--- src/rtl/univ_shift_reg.sv ---
// rtl/univ_shift_reg.sv - parametrised universal shift register with frame counter and masked pattern match
module univ_shift_reg #(
  parameter int                 WIDTH   = 4,
  parameter logic [WIDTH-1:0]   PATTERN = '0,
  parameter logic [WIDTH-1:0]   MASK    = '1
) (
  input  logic             clk,
  input  logic             resetn,
  input  logic             en,
  input  logic [1:0]       mode,
  input  logic             si,
  input  logic             sil,
  input  logic [WIDTH-1:0] pi,
  output logic [WIDTH-1:0] po,
  output logic             so,
  output logic             sol,
  output logic             frame_valid,
  output logic             match
);

  localparam int CW = $clog2(WIDTH + 1);
  localparam logic [CW-1:0] CNT_LAST = CW'(WIDTH - 1);

  localparam logic [1:0] MODE_HOLD  = 2'b00;
  localparam logic [1:0] MODE_RIGHT = 2'b01;
  localparam logic [1:0] MODE_LEFT  = 2'b10;
  localparam logic [1:0] MODE_LOAD  = 2'b11;

  logic [WIDTH-1:0] q, q_next;
  logic [CW-1:0]    cnt, cnt_next;
  logic             fv_next;
  logic             shifting;

  // Next register contents, frame count and frame pulse from the current command.
  always_comb begin
    q_next   = q;
    cnt_next = cnt;
    fv_next  = 1'b0;
    shifting = 1'b0;
    if (en) begin
      case (mode)
        MODE_HOLD: begin
          q_next = q;
        end
        MODE_RIGHT: begin
          q_next   = {si, q[WIDTH-1:1]};
          shifting = 1'b1;
        end
        MODE_LEFT: begin
          q_next   = {q[WIDTH-2:0], sil};
          shifting = 1'b1;
        end
        MODE_LOAD: begin
          // A load restarts framing, even when it lands on the final shift slot.
          q_next   = pi;
          cnt_next = '0;
        end
        default: begin
          q_next = q;
        end
      endcase
      // Both shift directions advance the same frame count.
      if (shifting) begin
        if (cnt == CNT_LAST) begin
          cnt_next = '0;
          fv_next  = 1'b1;
        end else begin
          cnt_next = cnt + 1'b1;
        end
      end
    end
  end

  // State registers; reset clears everything, including any partial frame.
  always_ff @(posedge clk or negedge resetn) begin
    if (!resetn) begin
      q           <= '0;
      cnt         <= '0;
      frame_valid <= 1'b0;
    end else begin
      q           <= q_next;
      cnt         <= cnt_next;
      frame_valid <= fv_next;
    end
  end

  assign po    = q;
  assign so    = q[0];
  assign sol   = q[WIDTH-1];
  // Match depends on the register only, never on an input port.
  assign match = ((q ^ PATTERN) & MASK) == '0;

endmodule

--- config.mk ---
export PLATFORM = ihp-sg13g2
export DESIGN_NAME = univ_shift_reg
export DESIGN_NICKNAME = d
export VERILOG_FILES = /design/src/rtl/univ_shift_reg.sv
export SDC_FILE = /design/constraint.sdc
export NUM_CORES = 1
export LEC_CHECK = 0
export BUFFER_PORTS_ARGS = -buffer_cell sg13g2_buf_2
export CORE_AREA = 30 30 93 96
export CTS_CLUSTER_DIAMETER = 200
export DETAILED_ROUTE_END_ITERATION = 10
export DIE_AREA = 0 0 123 126
export SYNTH_ARGS = -nofsm -noshare
export SYNTH_HDL_FRONTEND = slang
export SYNTH_SLANG_ARGS = --single-unit
export TNS_END_PERCENT = 50
--- constraint.sdc ---
create_clock -name clk -period 1.1 [get_ports clk]
set_clock_uncertainty 0.05 [all_clocks]
set_input_delay 0.11 -clock clk [delete_from_list [all_inputs] [get_ports clk]]
set_output_delay 0.11 -clock clk [all_outputs]
set_load 0.03 [all_outputs]
**After elaboration in Yosys (flattened, before gate mapping)**

Index checks and enable logic that the tools add are counted.

- Flip-flop bits (word level): 8
- Bits of input ports: 11
- Output and inout bits: 8
- Word-level logic and storage cells: 24

- Add/sub/neg operators: 1
- Equality and inequality tests: 4
- Muxes and demuxes: 9
- Bitwise operators: 1
- Reduce and logical (&&, ||, !) cells: 6

Operator list:

| cell | number |
|---|---|
| one-hot mux 4 bit (3 select lines) | 1 |
| 2-to-1 mux 3 bit | 3 |
| 2-to-1 mux 1 bit | 5 |
| equality test 2 bit (second input constant) | 2 |
| zero test 4 bit | 1 |
| AND reduction 2 bit | 2 |
| adder 3 x 1 -> 3 bit (second input constant) | 1 |
| equality test 3 x 2 -> 1 bit (second input constant) | 1 |
| equality test 2 x 1 -> 1 bit (second input constant) | 1 |
| zero test 2 bit | 1 |
| nonzero test 2 bit | 1 |
| OR reduction 2 bit | 1 |
| inverter 1 bit | 1 |

**Logic depth before layout (Yosys ltp)**

- Word-level depth: 6
- Depth in mapped cells: 4
- Gate-level depth less buffers: 3

**Least setup slack after synthesis**

OpenSTA, ideal clock, no wires.

- Path kind: reg2out
- Start: reg q[2], in the netlist po[2]
- End: out match
- Arrival: 0.746 ns
- Data required time: 0.940 ns
- Slack: 0.194 ns
- Cell stages (with the launch flop): 2
- Buffers on the path: 0
- Path through: dfrbpq_1 > nor4_1

- Cells in the longest elaborated chain, start to end: 1

Ends and longest elaborated chain:

| what | RTL line | text |
|---|---|---|
| from (decl) | 29 | `logic [WIDTH-1:0] q, q_next;` |
| from (signal assigned) | 81 | `q <= q_next;` |
| zero test 4 bit | 91 | `assign match = ((q ^ PATTERN) & MASK) == '0;` |
| to (decl) | 18 | `output logic match` |

No other way between the ends.

**Worst setup path in the final report**

Ends and elaborated chain as after synthesis.

==> impl_metrics.tcl <==
set metrics [dict create \
    outcome "finished clean" \
    path_clk_slew_ns 0.04 \
    drc 0 \
    clkSinkCount 8 \
    switchingPower_mw 0.231 \
    layout.nets 83 \
    synthFlopType "dfrbpq_1" \
    cts_tree "built" \
    ant_nets 0 \
    leakagePower_nw 190 \
    final_cell_mix "21 x buf_2, 8 x a22oi_1, 8 x dfrbpq_1" \
    io_buffers 18 \
    synth_area_per_cell_um2 17.6 \
    post_cts.repair.setup_buffers 0 \
    drv_fanout 0 \
    place_congestion 0.489 \
    rrSetupSlack_ns 0.40 \
    cts_hold_buf 0 \
    dp_hpwl_um 1620 \
    power_frac_comb_pct 25.1 \
    first_global_vias 415 \
    synth-seq-area-share_pct 44.5 \
    yosys_register_bits 8 \
    setup_slack_ns 0.236 \
    worstPathMaxFanout 6 \
    grt_overflow 0 \
    track_usage_pct 1.73 \
    num_vias 426 \
    cts_buffers 3 \
    insertion_delay_ns 0.15 \
    cp.required_ns 0.94 \
    viasPerCell 6.09 \
    switching_share_pct 26.7 \
    antennaDiodeCount 0 \
    yosysUniqueCellTypes 20 \
    crit_type "reg2out" \
    ctsResizeCount 0 \
    arrival_ns 0.70 \
    rsz0062_at_grt "no" \
    p_seq_share_pct 62.2 \
    drv_cap 0 \
    clockPowerShare_pct 12.8 \
    first_pass_iters 4 \
    finish.utilization_pct 25.2 \
    powerDensity_nw_per_um2 855 \
    clock_path_buffers 2 \
    taps 0 \
    row_count 17 \
    core-area_um2 4010 \
    wl_per_cell_um 27.5 \
    min_from "si" \
    layout_commonest_cell "buf_2" \
    htreeDepth 1 \
    wl_um 1920 \
    ir_worst_vdd_mv 1.14 \
    setup_viol 0 \
    r2r_cells 3 \
    grt_pass1_wl_um 2830 \
    area_growth_pct 14.6 \
    grt_max_degree 9 \
    whs_path_depth 3 \
    finalHoldViolations 0 \
    synth_area_um2 882 \
    max_clock_freq_mhz 1160 \
    reg2reg_from "po[0]" \
    r2r-end "po[1]" \
    fin_setup_tns_ns 0 \
    relSlewSlack_pct 93.8 \
    first_iter_violations 34 \
    finalCriticalPeriod_ns 0.864 \
    dieArea_um2 15500 \
    ys_warn_count 1 \
    fp.dieH_um 126 \
    min_path_type "in2reg" \
    endpoint_kind "output pin" \
    final.period_utilization_pct 78.6 \
    slew_violations 0 \
    syn_inst 50 \
    cp-start-kind "flip-flop" \
    syn_nets 61 \
    drive_gt1_share_pct 35.7 \
    antenna_found_initial 0 \
    hold_end "po[3]" \
    power.internal_mw 0.633 \
    p_total_mw 0.864 \
    post-place-ws_ns 0.303 \
    root_buffer "buf_2" \
    io_pins 19 \
    fp.dieW_um 123 \
    max_slew.worst_pin.slew_ns 0.155 \
    start_util_pct 22.0 \
]
==> state kept, by name (all words and copies together) (netlist names) <==
| name | cells |
|---|---|
| frame_valid | 1 |
| cnt | 3 |
| po | 4 |
==> synth_stat cells (2+ instances only) <==
| cell type | count | share of area (%) |
|---|---|---|
| a22oi_1 | 8 | 9.8 |
| dfrbpq_1 | 8 | 44 |
| o21ai_1 | 7 | 7.2 |
| a21oi_1 | 3 | 3.1 |
| inv_1 | 3 | 1.9 |
| and2_2 | 2 | 2.5 |
| buf_1 | 2 | 1.6 |
| mux2_1 | 2 | 4.1 |
| mux2_2 | 2 | 4.5 |
| nand2_1 | 2 | 1.6 |
| nor4_1 | 2 | 2.5 |
==> layer usage <==
layer / track usage [%] / routed length [µm] / up-vias
Metal3: 2.48 / 796 / 9
Metal1: - / - / 229
Metal2: 4.75 / 1100 / 188
Metal4: 0 / 30 / 0
Metal5: 0 / 0 / -
==> through the flow <==
stage | area, µm² | cells | hold slack (ns)
after floorplan | 882 | 50 | 0.157
after global placement | 983 | 67 | 0.205
after detailed placement | 983 | 67 | 0.207
after CTS | 1010 | 70 | 0.116
after global routing | 1010 | 70 | 0.127
final | 1010 | 70 | 0.118
==> worst max-delay path, cell delays in order (launching register included) <==
cell      delay [ns]
dfrbpq_1        0.22
nor4_1          0.17
buf_2           0.16
==> area by class of cell <==
class,instances,area [µm²]
clock buffer,3,27.2
fill,289,3000
inverter,3,16.3
multi-input combinational,35,390
sequential,8,392
timing repair buffer,21,185
==> power groups by stage <==
stage               combinational (mW)  clock, mW  sequential, mW
global route                     0.240      0.123           0.545
global placement                 0.219          0           0.541
floorplan                        0.130          0           0.558
CTS                              0.221      0.114           0.538
detailed placement               0.221          0           0.543
finish                           0.216      0.110           0.537
==> kinds of logic after synthesis <==
family	after synthesis	synth area share, %
AO/OA/AOI/OAI	19	21.6
buffers and inverters	7	11.3
AND/OR/NAND/NOR	11	12.3
flip-flops	8	44.5
XOR/XNOR	1	1.65
multiplexers	4	8.64
==> worst max path at each step <==
stage | startpoint | endpoint
after global placement | mode[0] | po[3]
after detailed placement | mode[0] | po[2]
after global routing | po[0] | match
after CTS | po[0] | match
final | po[2] | match
after floorplan | po[2] | match
Power figures use the tool's default switching activity.
